--- src/rtl/mmio_responder_pkg.sv ---
// ----------------------------------------------------------------------------
// mmio_defs
//   Shared definitions for the IO-region responder: region select value,
//   register offsets, status bit positions and small address helpers.
//   The control path imports this too, to recognise IO-region loads.
// ----------------------------------------------------------------------------
package mmio_defs;

    // Value of addr[31:28] that routes an access to the IO region.
    localparam logic [3:0] IO_REGION_DEFAULT = 4'h8;

    // Word offsets inside the IO region (addr[7:0] with addr[1:0] cleared).
    localparam logic [7:0] OFS_STATUS = 8'h00;
    localparam logic [7:0] OFS_RX     = 8'h04;
    localparam logic [7:0] OFS_TX     = 8'h08;
    localparam logic [7:0] OFS_CYC    = 8'h10;
    localparam logic [7:0] OFS_INST   = 8'h14;
    localparam logic [7:0] OFS_CLR    = 8'h18;

    // Status register bit positions.
    localparam int STAT_TX_RDY = 0;
    localparam int STAT_RX_VLD = 1;

    // Accesses are word granular: the byte-lane bits never affect decode.
    function automatic logic [7:0] word_offset(input logic [31:0] addr);
        return {addr[7:2], 2'b00};
    endfunction

    function automatic logic is_io(input logic [31:0] addr, input logic [3:0] region);
        return addr[31:28] == region;
    endfunction

endpackage

--- src/rtl/mmio_responder_if.sv ---
// ----------------------------------------------------------------------------
// mmio_bus_if
//   Load/store bus between the core's control path and the IO responder.
//   master : core side   (drives address, data, strobes; receives rdata)
//   slave  : responder   (receives address, data, strobes; drives rdata)
//   Signals:
//     mmio_addr  [31:0]  byte address from the ALU result
//     mmio_wdata [31:0]  store data, already lane-shifted
//     mmio_we    [3:0]   byte write mask, all zero means no store
//     mmio_re            load strobe
//     mmio_rdata [31:0]  registered load data (one-cycle latency)
// ----------------------------------------------------------------------------
interface mmio_bus_if;
    logic [31:0] mmio_addr;
    logic [31:0] mmio_wdata;
    logic [3:0]  mmio_we;
    logic        mmio_re;
    logic [31:0] mmio_rdata;

    modport master (
        output mmio_addr, mmio_wdata, mmio_we, mmio_re,
        input  mmio_rdata
    );

    modport slave (
        input  mmio_addr, mmio_wdata, mmio_we, mmio_re,
        output mmio_rdata
    );
endinterface

--- src/rtl/mmio_responder_counter.sv ---
// ----------------------------------------------------------------------------
// mmio_counter
//   Free-running wrap-around counter with synchronous clear.
//   Ports:
//     clk    core clock
//     rst    synchronous active-high reset (zeroes the count)
//     clr    synchronous clear, wins over inc in the same cycle
//     inc    count enable for this cycle
//     count  [WIDTH-1:0] current value
// ----------------------------------------------------------------------------
module mmio_counter #(
    parameter int WIDTH = 32
) (
    input  logic             clk,
    input  logic             rst,
    input  logic             clr,
    input  logic             inc,
    output logic [WIDTH-1:0] count
);

    logic [WIDTH-1:0] r_count;

    // NOTE: state registers use non-blocking (<=) so every flop samples
    // the pre-edge values; blocking here would create ordering races.
    always_ff @(posedge clk) begin
        if (rst || clr) begin
            r_count <= '0;
        end else if (inc) begin
            r_count <= r_count + WIDTH'(1);
        end
    end

    assign count = r_count;

endmodule

--- src/rtl/mmio_responder.sv ---
// ----------------------------------------------------------------------------
// mmio_responder
//   Answers loads and stores to the IO region (addr[31:28] == IO_REGION).
//   Register map (word offsets):
//     0x00 status  RO  bit0 = TX ready (~tx_valid), bit1 = RX byte available
//     0x04 RX data RO  {24'b0, uart_rx_data}; pops the receiver if valid
//     0x08 TX data WO  wdata[7:0] into the TX holding register
//     0x10 cycles  RO  free-running cycle counter (zero-extended)
//     0x14 instret RO  retired-instruction counter (zero-extended)
//     0x18 clear   WO  any store zeroes both counters
//   Ports:
//     clk, rst          core clock, synchronous active-high reset
//     bus               mmio_bus_if.slave load/store bus
//     inst_retired      one pulse per retired instruction
//     uart_tx_data/valid/ready   byte stream to the UART transmitter
//     uart_rx_data/valid/ready   byte stream from the UART receiver
// ----------------------------------------------------------------------------
module mmio_responder
    import mmio_defs::*;
#(
    parameter logic [3:0] IO_REGION = IO_REGION_DEFAULT,
    parameter int         CNT_WIDTH = 32
) (
    input  logic       clk,
    input  logic       rst,
    mmio_bus_if.slave  bus,
    input  logic       inst_retired,
    output logic [7:0] uart_tx_data,
    output logic       uart_tx_valid,
    input  logic       uart_tx_ready,
    input  logic [7:0] uart_rx_data,
    input  logic       uart_rx_valid,
    output logic       uart_rx_ready
);

    logic                 w_sel;
    logic [7:0]           w_ofs;
    logic                 w_rd;
    logic                 w_tx_wr;
    logic                 w_clr;
    logic [CNT_WIDTH-1:0] w_cyc_cnt;
    logic [CNT_WIDTH-1:0] w_inst_cnt;
    logic [31:0]          w_status;
    logic [31:0]          w_rd_mux;

    logic                 r_tx_valid;
    logic [7:0]           r_tx_data;
    logic [31:0]          r_rdata;

    // ---------------- decode ----------------
    assign w_sel   = is_io(bus.mmio_addr, IO_REGION);
    assign w_ofs   = word_offset(bus.mmio_addr);
    assign w_rd    = w_sel & bus.mmio_re;
    assign w_tx_wr = w_sel & bus.mmio_we[0] & (w_ofs == OFS_TX);
    assign w_clr   = w_sel & (|bus.mmio_we) & (w_ofs == OFS_CLR);

    // ---------------- counters ----------------
    mmio_counter #(.WIDTH(CNT_WIDTH)) u_cyc_cnt (
        .clk   (clk),
        .rst   (rst),
        .clr   (w_clr),
        .inc   (1'b1),
        .count (w_cyc_cnt)
    );

    mmio_counter #(.WIDTH(CNT_WIDTH)) u_inst_cnt (
        .clk   (clk),
        .rst   (rst),
        .clr   (w_clr),
        .inc   (inst_retired),
        .count (w_inst_cnt)
    );

    // ---------------- read mux ----------------
    // Status reflects the pre-edge TX state, so a status read that
    // coincides with a TX store or handshake sees the old tx_valid.
    // NOTE: every always_comb output gets a default first; otherwise an
    // unassigned path infers a latch.
    always_comb begin
        w_status              = '0;
        w_status[STAT_TX_RDY] = ~r_tx_valid;
        w_status[STAT_RX_VLD] = uart_rx_valid;
    end

    always_comb begin
        w_rd_mux = '0;
        case (w_ofs)
            OFS_STATUS: w_rd_mux = w_status;
            OFS_RX:     w_rd_mux = {24'b0, uart_rx_data};
            OFS_CYC:    w_rd_mux = 32'(w_cyc_cnt);
            OFS_INST:   w_rd_mux = 32'(w_inst_cnt);
            default:    w_rd_mux = '0;
        endcase
    end

    // Registered read data holds its value between loads, matching the
    // synchronous data BRAM beside it.
    always_ff @(posedge clk) begin
        if (rst) begin
            r_rdata <= '0;
        end else if (w_rd) begin
            r_rdata <= w_rd_mux;
        end
    end

    // ---------------- RX pop ----------------
    // Pop in the same cycle the byte is sampled into the read register;
    // held low during reset so a load in flight cannot consume a byte.
    assign uart_rx_ready = ~rst & w_rd & (w_ofs == OFS_RX) & uart_rx_valid;

    // ---------------- TX holding register ----------------
    // A store only lands when the register is empty; a store while a
    // byte is pending is dropped. Data stays put until the next accepted
    // store so the transmitter sees a stable byte.
    always_ff @(posedge clk) begin
        if (rst) begin
            r_tx_valid <= 1'b0;
            r_tx_data  <= '0;
        end else if (w_tx_wr && !r_tx_valid) begin
            r_tx_valid <= 1'b1;
            r_tx_data  <= bus.mmio_wdata[7:0];
        end else if (r_tx_valid && uart_tx_ready) begin
            r_tx_valid <= 1'b0;
        end
    end

    assign uart_tx_valid  = r_tx_valid;
    assign uart_tx_data   = r_tx_data;
    assign bus.mmio_rdata = r_rdata;

endmodule
--- src/flat_wrapper.sv ---
// flat-port wrapper written by rule: the top's interface ports become plain ports
module mmio_responder_flat import mmio_defs::*;
#(
    parameter logic [3:0] IO_REGION = IO_REGION_DEFAULT,
    parameter int         CNT_WIDTH = 32
)
  (clk, rst, inst_retired, uart_tx_data, uart_tx_valid, uart_tx_ready, uart_rx_data, uart_rx_valid, uart_rx_ready, bus_mmio_addr, bus_mmio_wdata, bus_mmio_we, bus_mmio_re, bus_mmio_rdata);
  mmio_bus_if bus_i ();
  input  logic clk;
  input  logic rst;
  input  logic inst_retired;
  output logic [7:0] uart_tx_data;
  output logic uart_tx_valid;
  input  logic uart_tx_ready;
  input  logic [7:0] uart_rx_data;
  input  logic uart_rx_valid;
  output logic uart_rx_ready;
  input wire logic [$bits(bus_i.mmio_addr)-1:0] bus_mmio_addr;
  input wire logic [$bits(bus_i.mmio_wdata)-1:0] bus_mmio_wdata;
  input wire logic [$bits(bus_i.mmio_we)-1:0] bus_mmio_we;
  input wire logic [$bits(bus_i.mmio_re)-1:0] bus_mmio_re;
  output wire logic [$bits(bus_i.mmio_rdata)-1:0] bus_mmio_rdata;
  assign bus_i.mmio_addr = bus_mmio_addr;
  assign bus_i.mmio_wdata = bus_mmio_wdata;
  assign bus_i.mmio_we = bus_mmio_we;
  assign bus_i.mmio_re = bus_mmio_re;
  assign bus_mmio_rdata = bus_i.mmio_rdata;
  mmio_responder #(.IO_REGION(IO_REGION), .CNT_WIDTH(CNT_WIDTH)) u_core (.clk(clk), .rst(rst), .bus(bus_i), .inst_retired(inst_retired), .uart_tx_data(uart_tx_data), .uart_tx_valid(uart_tx_valid), .uart_tx_ready(uart_tx_ready), .uart_rx_data(uart_rx_data), .uart_rx_valid(uart_rx_valid), .uart_rx_ready(uart_rx_ready));
endmodule
--- config.mk ---
export PLATFORM = ihp-sg13g2
export DESIGN_NAME = mmio_responder_flat
export DESIGN_NICKNAME = d
export VERILOG_FILES = /design/src/rtl/mmio_responder_pkg.sv /design/src/rtl/mmio_responder_if.sv /design/src/rtl/mmio_responder_counter.sv /design/src/rtl/mmio_responder.sv /design/src/flat_wrapper.sv
export SDC_FILE = /design/constraint.sdc
export NUM_CORES = 1
export LEC_CHECK = 0
export ABC_AREA = 1
export ABC_CLOCK_PERIOD_IN_PS = 2200
export CORE_MARGIN = 20
export CORE_UTILIZATION = 41
export CTS_BUF_LIST = sg13g2_buf_8
export DETAILED_ROUTE_END_ITERATION = 10
export DONT_BUFFER_PORTS = 1
export PLACE_DENSITY = 0.56
export SLEW_MARGIN = 20
export SYNTH_ARGS = -nofsm -noshare
export SYNTH_HDL_FRONTEND = slang
export SYNTH_HIERARCHICAL = 1
export SYNTH_SLANG_ARGS = --single-unit
--- constraint.sdc ---
create_clock -name clk -period 2.2 [get_ports clk]
set_clock_uncertainty 0.2 [all_clocks]
set_input_delay 0.11 -clock clk [delete_from_list [all_inputs] [get_ports clk]]
set_output_delay 0.11 -clock clk [all_outputs]
set_load 0.02 [all_outputs]
==> out/results.ini, run 1 <==
[global_routing]
grt_max_degree = 17
grt_pass1_wl_um = 28600
metal2_usage_pct = 16.5
grt_pass1_vias = 4507
grt_util_all_layers_pct = 6.90
globalRoutemetal3Util_pct = 11.6
grt.busiest_layer = Metal2
grt_antenna_before_repair = 0
grt_use_metal4_pct = 0
overflow = 0

[clock_network]
clock_path_buffers = 2
cts_htree_levels = 4
cts.sinks = 105
root_buffer = buf_8
clk_pin_slew_ns = 0.03
cts_tree = done
clk_latency_ns = 0.24
cts_buffers = 17

[pwr]
peakVddDrop_v = 0.00751
switchingPower_mw = 0.558
p_leak_nw = 714
power.share.sequential_pct = 69.1
power.density_mw_per_mm2 = 328
power.internal_mw = 3.23
combPwrFrac_pct = 3.3
power_frac_clock_pct = 27.6
switching_share_pct = 14.7

[timing]
grt_setup_unrepaired = yes
tightest_slew_ns = 0.389
max_slew_margin_pct = 84.5
min_period_ns = 2.16
hold_violations = 0
setup_viol = 0
drv_fanout = 1
slew_viol_final = 0
period_share_pct = 98.2
fmax_ghz = 0.463

[cells_and_area]
fillCellCount = 1297
area_delta_synth_final_pct = 22.4
fin_area_mm2 = 0.0115
drive_above_1_share_pct = 8.51
multiInputGateArea_mm2 = 0.00370
diodes = 0
regArea_mm2 = 0.00515
final_util_pct = 51.8
nNetsFinal = 900

[setup_path]
required_ns = 2.11
worst_ep_arrival_time_ns = 2.07
cp_max_fo = 4
end_kind = flop
cp-start-kind = input pin
r2r_setup_slack_ns = 0.04
r2r_start = u_core/u_cyc_cnt/count[2]
path_class = input pin to flop
reg2regPathDepth = 14
reg2reg_to = u_core/u_cyc_cnt/count[28]
path_common_cell = nor3_2
crit_path_top_delay_cell = dlygate4sd3_1
path_cells = dlygate4sd3_1, inv_2, nor3_2, nand4_1, nor3_2, nand4_1, buf_2, nor3_2, nand4_1, buf_2, nor3_2, nand2_2, buf_8, nor2_1, nor2_1, nor3_1
slowest_delay_ns = 0.39

[status]
violations = max-fanout violations
status = finished, violations left

[floorplan]
nWellTaps = 0
core-area_mm2 = 0.0223
die_y_um = 192
die-area_mm2 = 0.0367
ioPinCount = 124
die_w_um = 192
start_util_pct = 42.3
core.rowCount = 39

[synthesis]
postSynthCellCount = 606
syn_area_mm2 = 0.00942
ys_seq_area_share_pct = 54.6
syn_avg_cell_area_um2 = 15.6
yosysWarnings = 6
ys.flop_type = dfrbpq_1
synth.ff_latch_count = 105
yosys.area.top_type_share_pct = 54.6
synth_cell_types = 25
ys_top_cells_by_area = dfrbpq_1 55%, a21oi_1 7.6%, nor2_1 6.2%
synth_area_leader_cell = dfrbpq_1

[worst_hold_path]
hold_path_end = u_core/bus.mmio_rdata[25]
hold_depth = 5
hp-start = bus_mmio_addr[30]
worst_hold_path_type = input pin to flop

[placement]
dpl.hpwl_um = 13800
place_area_mm2 = 0.0104
globalplace.congestion = 0.533
io_buffers = 0

[job]
drv_cap = 0

[route]
viasPerCell = 5.32
avgRoutedWirePerCell_um = 22.2
drtAntennaViolNets = 0
first_iter_violations = 226
drc = 0
vias = 4377
dr.pass1.iters = 4
wirelength_um = 18300

-- kinds of logic (layout without fill, tap and decap cells) --
family                 Yosys count  count (layout)  share of synthesized area, %
other                            3             108                         0.231
AOI/OAI and AO/OA              115             115                          11.2
and+or+nand+nor                301             301                          27.5
buffers and inverters           82             194                          6.53
DFF                            105             105                          54.6
-- area by class of cell --
class                      instances  area share (%)
tie                              108            6.79
sequential                       105            44.6
clock buffer                      17            3.48
clock inverter                     7           0.330
multi-input combinational        416            32.1
inverter                          62            3.02
timing repair buffer             108            9.66
-- worst max path at each step --
stage	startpoint	end	slack (ns)	cells after the start
floorplan	u_core/u_inst_cnt/count[1]	u_core/u_inst_cnt/count[30]	0.12	14
global placement	u_core/u_inst_cnt/count[2]	u_core/u_inst_cnt/count[30]	0.15	16
detailed placement	u_core/u_inst_cnt/count[2]	u_core/u_inst_cnt/count[30]	0.07	16
CTS	inst_retired	u_core/u_inst_cnt/count[30]	0.01	17
global route	u_core/u_inst_cnt/count[0]	u_core/u_inst_cnt/count[28]	-0.16	15
finish	inst_retired	u_core/u_inst_cnt/count[27]	0.04	16
-- registers in the layout, summed over array words and instances, names as in the netlist --
| register | cells |
|---|---|
| u_core/bus.mmio_rdata | 32 |
| u_core/u_cyc_cnt/count | 32 |
| u_core/u_inst_cnt/count | 32 |
| u_core/uart_tx_data | 8 |
| u_core/uart_tx_valid | 1 |
-- cell usage after synthesis (3+ instances only) --
| master | count |
|---|---|
| o21ai_1 | 34 |
| nor2_1 | 81 |
| nor3_2 | 8 |
| inv_2 | 4 |
| a21oi_1 | 79 |
| buf_2 | 3 |
| inv_1 | 58 |
| buf_1 | 8 |
| nor2b_2 | 6 |
| nand4_1 | 10 |
| nand2_1 | 69 |
| buf_4 | 3 |
| tiehi | 3 |
| nor2_2 | 7 |
| nand2b_1 | 3 |
| and2_1 | 8 |
| nor2b_1 | 18 |
| nand3_1 | 21 |
| dfrbpq_1 | 105 |
| buf_8 | 6 |
| nor3_1 | 61 |
| nand2_2 | 5 |
-- stage by stage --
stage                     TNS [ns]  power [mW]  worst slack, ns  std cells  hold slack (ns)
after global placement           0        2.73            0.145        754          -0.0289
final                            0        3.79           0.0396        823           0.0193
after floorplan                  0        2.71            0.122        711           0.0240
after detailed placement         0        2.73           0.0747        754          -0.0267
after CTS                        0        3.82           0.0144        810          0.00956
after global routing         -1.30        3.91           -0.163        823           0.0190
-- critical path, delay by kind of cell --
family        cells  cell delay [ns]
simple gates     11             1.17
buf+inv           5             0.78
-- placed cells by master (no fill, tap or decap), types with 5 or more instances in the layout --
cell | netlist | layout
buf_1 | 8 | 70
a21oi_1 | 79 | 79
nor2b_2 | 6 | 6
inv_1 | 58 | 63
and2_1 | 8 | 6
nor3_2 | 8 | 14
nand4_1 | 10 | 10
dfrbpq_1 | 105 | 101
tiehi | 3 | 108
nand2_2 | 5 | 5
nor3_1 | 61 | 55
o21ai_1 | 34 | 34
nor2b_1 | 18 | 18
buf_8 | 6 | 19
dlygate4sd3_1 | 0 | 32
nand2_1 | 69 | 69
nand3_1 | 21 | 21
nor2_2 | 7 | 10
inv_2 | 4 | 6
nor2_1 | 81 | 78
-- routing by layer --
| metal | vias to the layer above | wire length, µm |
|---|---|---|
| Metal5 | - | 0 |
| Metal4 | 0 | 147 |
| Metal3 | 29 | 8720 |
| Metal2 | 1937 | 9440 |
| Metal1 | 2411 | - |
-- power groups by stage --
stage / registers [mW] / clock network (mW) / logic [mW]
3_5_place_dp: 2.64 / 0 / 0.0886
3_3_place_gp: 2.64 / 0 / 0.0879
2_1_floorplan: 2.64 / 0 / 0.0666
4_1_cts: 2.62 / 1.08 / 0.120
6_report: 2.62 / 1.04 / 0.125
5_1_grt: 2.62 / 1.15 / 0.140
-- timing repair --
action | in CTS | in global routing
setup endpoints to repair | 0 | 17
setup buffers | 0 | 11
hold buffers | 32 | 0
hold endpoints to repair | 46 | 0
gates resized for setup | 0 | 18
Power figures use the tool's default switching activity.
==> inputs of run 2 (changes only) <==
--- a/config.mk
+++ b/config.mk
@@ -6,13 +6,13 @@
 export NUM_CORES = 1
 export LEC_CHECK = 0
 export ABC_AREA = 1
-export ABC_CLOCK_PERIOD_IN_PS = 2200
+export ABC_CLOCK_PERIOD_IN_PS = 2400
 export CORE_MARGIN = 20
 export CORE_UTILIZATION = 41
 export CTS_BUF_LIST = sg13g2_buf_8
 export DETAILED_ROUTE_END_ITERATION = 10
 export DONT_BUFFER_PORTS = 1
-export PLACE_DENSITY = 0.56
+export PLACE_DENSITY = 0.53
 export SLEW_MARGIN = 20
 export SYNTH_ARGS = -nofsm -noshare
 export SYNTH_HDL_FRONTEND = slang
==> constraint.sdc (replaced) <==
create_clock -name clk -period 2.4 [get_ports clk]
set_clock_uncertainty 0.2 [all_clocks]
set_input_delay 0.12 -clock clk [delete_from_list [all_inputs] [get_ports clk]]
set_output_delay 0.12 -clock clk [all_outputs]
set_load 0.02 [all_outputs]
==> run 2 against run 1 <==
The flow still finishes with violations (max-fanout violations). Critical endpoint is now u_core/u_cyc_cnt/count[30]. Via count fell by 2.1%. First-iteration DRC count shrank 16%. Final cell count decreased by 2.2%. Die area unchanged. Clock power shrank 8%. Worst setup slack better by 0.18 ns. Clock-buffer cell count is the same.
==> out/results.ini, run 2 (same netlist as run 1, synthesis figures left out) <==
[status]
status = finished, violations left
violations = max-fanout violations

[cells_and_area]
final_util_pct = 50.6
mostFrequentLayoutCells = 108 x tiehi, 105 x dfrbpq_1, 81 x nor2_1
layout_commonest_cell = tiehi
drive_above_1_share_pct = 6.71
area_delta_synth_final_pct = 19.8
diodes = 0
nNetsFinal = 882
fillCellCount = 1335

[timing]
drv_fanout = 1
timing.hold.ws_ns = 0.0128
hold_violations = 0
setup_slack_ns = 0.221
grt_setup_unrepaired = no
setup_viol = 0
min_period_ns = 2.18
period_share_pct = 90.8
fmax_ghz = 0.459
slew_viol_final = 0
max_slew_margin_pct = 85.7
tightest_slew_ns = 0.358
setup-tns-final_ns = 0

[setup_path]
required_ns = 2.32
cp-start-kind = flop
reg2regPathDepth = 16
cp_max_fo = 4
end_kind = flop
path_class = flop to flop
worst_ep_arrival_time_ns = 2.10

[floorplan]
nWellTaps = 0
die_y_um = 192
core-area_mm2 = 0.0223
die-area_mm2 = 0.0367
start_util_pct = 42.3
core.rowCount = 39
ioPinCount = 124
die_w_um = 192

[global_routing]
grt_pass1_vias = 4450
grt_pass1_wl_um = 28200
grt_max_degree = 17
grt_util_all_layers_pct = 6.72
grt_antenna_before_repair = 0
overflow = 0

[route]
wirelength_um = 17900
vias = 4283
drc = 0
avgRoutedWirePerCell_um = 22.3
drtAntennaViolNets = 0
dr.pass1.iters = 4
viasPerCell = 5.32
first_iter_violations = 189

[clock_network]
post_cts_resized = 0
cts_tree = done
clock_path_buffers = 2
cts_buffers = 17
root_buffer = buf_8
clk_pin_slew_ns = 0.03
cts_htree_levels = 4
clk_latency_ns = 0.24
cts.sinks = 105

[placement]
globalplace.congestion = 0.521
io_buffers = 0
dpl.hpwl_um = 14000
pre_cts_ws_ns = 0.226

[job]
drv_cap = 0

[pwr]
power.density_mw_per_mm2 = 307
p_leak_nw = 720
power_mw = 3.46
peakVddDrop_v = 0.00329

[worst_hold_path]
worst_hold_path_type = input pin to flop
hold_depth = 5

[run 2: changes by cell type in the layout (fill, tap and decap cells not counted), moves of 2 or more]
cell           change
buf_1             -16
nor3_1             +6
nor3_2             -6
dfrbpq_1           +4
dfrbpq_2           -4
dlygate4sd3_1      -3
nor2_1             +3
nor2_2             -3
and2_1             +2
and2_2             -2
buf_2              +2
buf_8              -2
inv_1              +2
inv_2              -2
[run 2: per-layer routing]
metal | GRT usage [%] | up-vias | routed length [µm]
Metal1 | - | 2379 | -
Metal2 | 16.1 | 1870 | 9450
Metal3 | 11.3 | 34 | 8380
Metal4 | 0 | 0 | 110
Metal5 | 0 | - | 0
[run 2: final timing paths]
| check | slack, ns | endpoint | from |
|---|---|---|---|
| max reg2reg | 0.22 | u_core/u_cyc_cnt/count[30] | u_core/u_cyc_cnt/count[2] |
| min | 0.01 | u_core/uart_tx_data[1] | bus_mmio_we[0] |
| max | 0.22 | u_core/u_cyc_cnt/count[30] | u_core/u_cyc_cnt/count[2] |
| min reg2reg | 0.11 | u_core/u_inst_cnt/count[24] | u_core/u_inst_cnt/count[24] |
[run 2: cell type report]
type / instances / area [µm²] / share of cell area [%]
sequential: 105 / 5140 / 45.6
clock inverter: 7 / 38.1 / 0.338
multi-input combinational: 416 / 3640 / 32.3
tie: 108 / 784 / 6.94
timing repair buffer: 90 / 934 / 8.28
clock buffer: 17 / 401 / 3.55
inverter: 62 / 345 / 3.05
[run 2: worst max-delay path, stage by stage (launching register included)]
cell      delay, ns
dfrbpq_1       0.20
nand3_1        0.14
nor3_2         0.10
nand4_1        0.17
nor3_2         0.16
nand4_1        0.11
buf_2          0.12
nor3_2         0.09
nand4_1        0.12
buf_2          0.12
nor3_2         0.15
nand2_2        0.11
nor2b_2        0.09
inv_2          0.05
nor2b_2        0.06
nor2_1         0.05
nor2_2         0.04
[run 2: power by group]
| part | internal, mW | switching (mW) |
|---|---|---|
| clock network | 0.526 | 0.434 |
| registers | 2.39 | 0.0127 |
| logic | 0.0402 | 0.0655 |
| total | 2.95 | 0.512 |
[run 2: what timing repair did]
action / 4_1_cts / 5_1_grt
endpoints found under the setup margin: 0 / 4
hold buffers: 29 / 0
setup buffers: 0 / 4
hold endpoints to repair: 35 / 0
[run 2: per-stage QoR]
stage	cells	instance area [µm²]
2_1_floorplan	711	10200
3_3_place_gp	746	10300
3_5_place_dp	746	10300
4_1_cts	799	11200
5_1_grt	805	11300
6_report	805	11300
==> inputs of run 3 (changes only) <==
--- a/config.mk
+++ b/config.mk
@@ -8,11 +8,11 @@
 export ABC_AREA = 1
 export ABC_CLOCK_PERIOD_IN_PS = 2400
 export CORE_MARGIN = 20
-export CORE_UTILIZATION = 41
+export CORE_UTILIZATION = 55
 export CTS_BUF_LIST = sg13g2_buf_8
 export DETAILED_ROUTE_END_ITERATION = 10
 export DONT_BUFFER_PORTS = 1
-export PLACE_DENSITY = 0.53
+export PLACE_DENSITY = 0.74
 export SLEW_MARGIN = 20
 export SYNTH_ARGS = -nofsm -noshare
 export SYNTH_HDL_FRONTEND = slang
==> run 3 against run 2 <==
The run still ends with max-fanout violations unresolved. Routed wire length is 4.9% lower. Total power is 0.71% lower. Clock power is 2.2% lower. Design area is 1.1% lower. Critical path depth is 3 lower. Highest routed layer unchanged. Die area is 20% lower.
==> out/results.ini, run 3 (same netlist as run 1, synthesis figures left out) <==
[route]
first_iter_violations = 219
drc = 0
wirelength_um = 17100
drt-metal2-wl_um = 9270
viasPerCell = 5.41
vias = 4292
drtAntennaViolNets = 0
wl_metal3_um = 7460
metal4WireLength_um = 318
avgRoutedWirePerCell_um = 21.5
dr.pass1.iters = 4

[setup_path]
worst_ep_arrival_time_ns = 2.09
crit_family = simple AND/OR/NAND/NOR gates
reg2regPathDepth = 13
end_kind = flop
cp.buffers_inverters = 1
path_class = flop to flop
path_common_cell = nor3_2
cp_max_fo = 4
slowest_delay_ns = 0.21
crit_path_top_delay_cell = dfrbpq_1
cp_num_cells = 13
cp-start-kind = flop
required_ns = 2.29
path_cells = nand3_1, nor3_2, nand4_1, buf_2, nor3_2, nand4_1, nor3_2, nand4_1, nor3_2, nand2_2, nor2_1, nor2_1, nor3_1

[timing]
setup_slack_ns = 0.198
hold_violations = 0
drv_fanout = 1
fmax_ghz = 0.454
slew_viol_final = 0
period_share_pct = 91.7
min_period_ns = 2.20
max_slew_margin_pct = 85.2
tightest_slew_ns = 0.370
setup_viol = 0

[pwr]
power.density_mw_per_mm2 = 308
p_leak_nw = 366
peakVddDrop_v = 0.00363
power_mw = 3.44

[global_routing]
grt_pass1_wl_um = 27200
grt_max_degree = 17
overflow = 0
grt_util_all_layers_pct = 8.08
grt_antenna_before_repair = 0
grt_pass1_vias = 4377

[placement]
dp_cells = 739
dpl.hpwl_um = 13000
globalplace.congestion = 0.504
pre_cts_ws_ns = 0.182
io_buffers = 0

[worst_hold_path]
worst_hold_path_type = input pin to flop
hold_depth = 4

[clock_network]
post_cts_resized = 0
cts.sinks = 105
clk_latency_ns = 0.23
clock_path_buffers = 2
clk_pin_slew_ns = 0.03
cts_htree_levels = 4
cts_buffers = 17
root_buffer = buf_8
cts_tree = done

[cells_and_area]
multiInputGateArea_mm2 = 0.00364
nNetsFinal = 871
fillCellCount = 803
diodes = 0
area_delta_synth_final_pct = 18.5
regArea_mm2 = 0.00514
drive_above_1_share_pct = 6.55
mostFrequentLayoutCells = 108 x tiehi, 105 x dfrbpq_1, 81 x nor2_1
layout_commonest_cell = tiehi
stdcell_count = 794

[floorplan]
core.rowCount = 33
core-area_mm2 = 0.0163
die_y_um = 171
ioPinCount = 124
start_util_pct = 57.9
nWellTaps = 0
die-area_mm2 = 0.0292
die_w_um = 171

[status]
violations = max-fanout violations
status = finished, violations left

[job]
drv_cap = 0

-- run 3: worst paths after layout --
kind         slack (ns)                        start                           to
max reg2reg        0.20    u_core/u_cyc_cnt/count[1]   u_core/u_cyc_cnt/count[27]
max                0.20    u_core/u_cyc_cnt/count[1]   u_core/u_cyc_cnt/count[27]
min                0.02                  bus_mmio_re    u_core/bus.mmio_rdata[22]
min reg2reg        0.11  u_core/u_inst_cnt/count[24]  u_core/u_inst_cnt/count[24]
-- run 3: worst reg2reg max path: stages, from the launching register on --
cell      delay, ns
dfrbpq_1       0.21
nand3_1        0.16
nor3_2         0.12
nand4_1        0.11
buf_2          0.11
nor3_2         0.09
nand4_1        0.15
nor3_2         0.13
nand4_1        0.20
nor3_2         0.19
nand2_2        0.11
nor2_1         0.12
nor2_1         0.06
nor3_1         0.10
-- run 3: routing by layer --
| layer | global-route usage [%] | share of wire [%] | up-vias |
|---|---|---|---|
| Metal1 | - | - | 2351 |
| Metal2 | 20.6 | 54 | 1875 |
| Metal3 | 12.6 | 44 | 66 |
| Metal4 | 0.0945 | 1.9 | 0 |
| Metal5 | 0 | 0 | - |
-- run 3: final cells by class --
cell class | instances | area share, %
flip-flops and latches | 105 | 46.1
multi-input cells | 416 | 32.6
repair buffers | 79 | 7.26
tie cells | 108 | 7.02
clock buffers | 17 | 3.59
inverters | 62 | 3.09
clock inverters | 7 | 0.341
-- run 3: stage by stage --
stage | util [%] | setup TNS, ns | cell area [µm²] | hold slack, ns
final | 68.6 | 0 | 11200 | 0.0166
after global routing | 68.6 | -0.0177 | 11200 | 0.0202
after CTS | 68.2 | 0 | 11100 | 0.00542
after detailed placement | 63.1 | 0 | 10300 | -0.0207
after global placement | 63.1 | 0 | 10300 | -0.0190
after floorplan | - | 0 | 10200 | 0.0340
-- run 3: what timing repair did --
item                                    CTS  global route
setup buffers                             0             5
hold buffers                             24             0
hold endpoints to repair                 35             0
endpoints found under the setup margin    0             7
-- run 3: power breakdown --
part | internal [mW] | total (mW) | switching (mW)
Combinational | 0.0380 | 0.102 | 0.0637
Clock | 0.525 | 0.939 | 0.413
Sequential | 2.39 | 2.40 | 0.0134
Total | 2.95 | 3.44 | 0.490
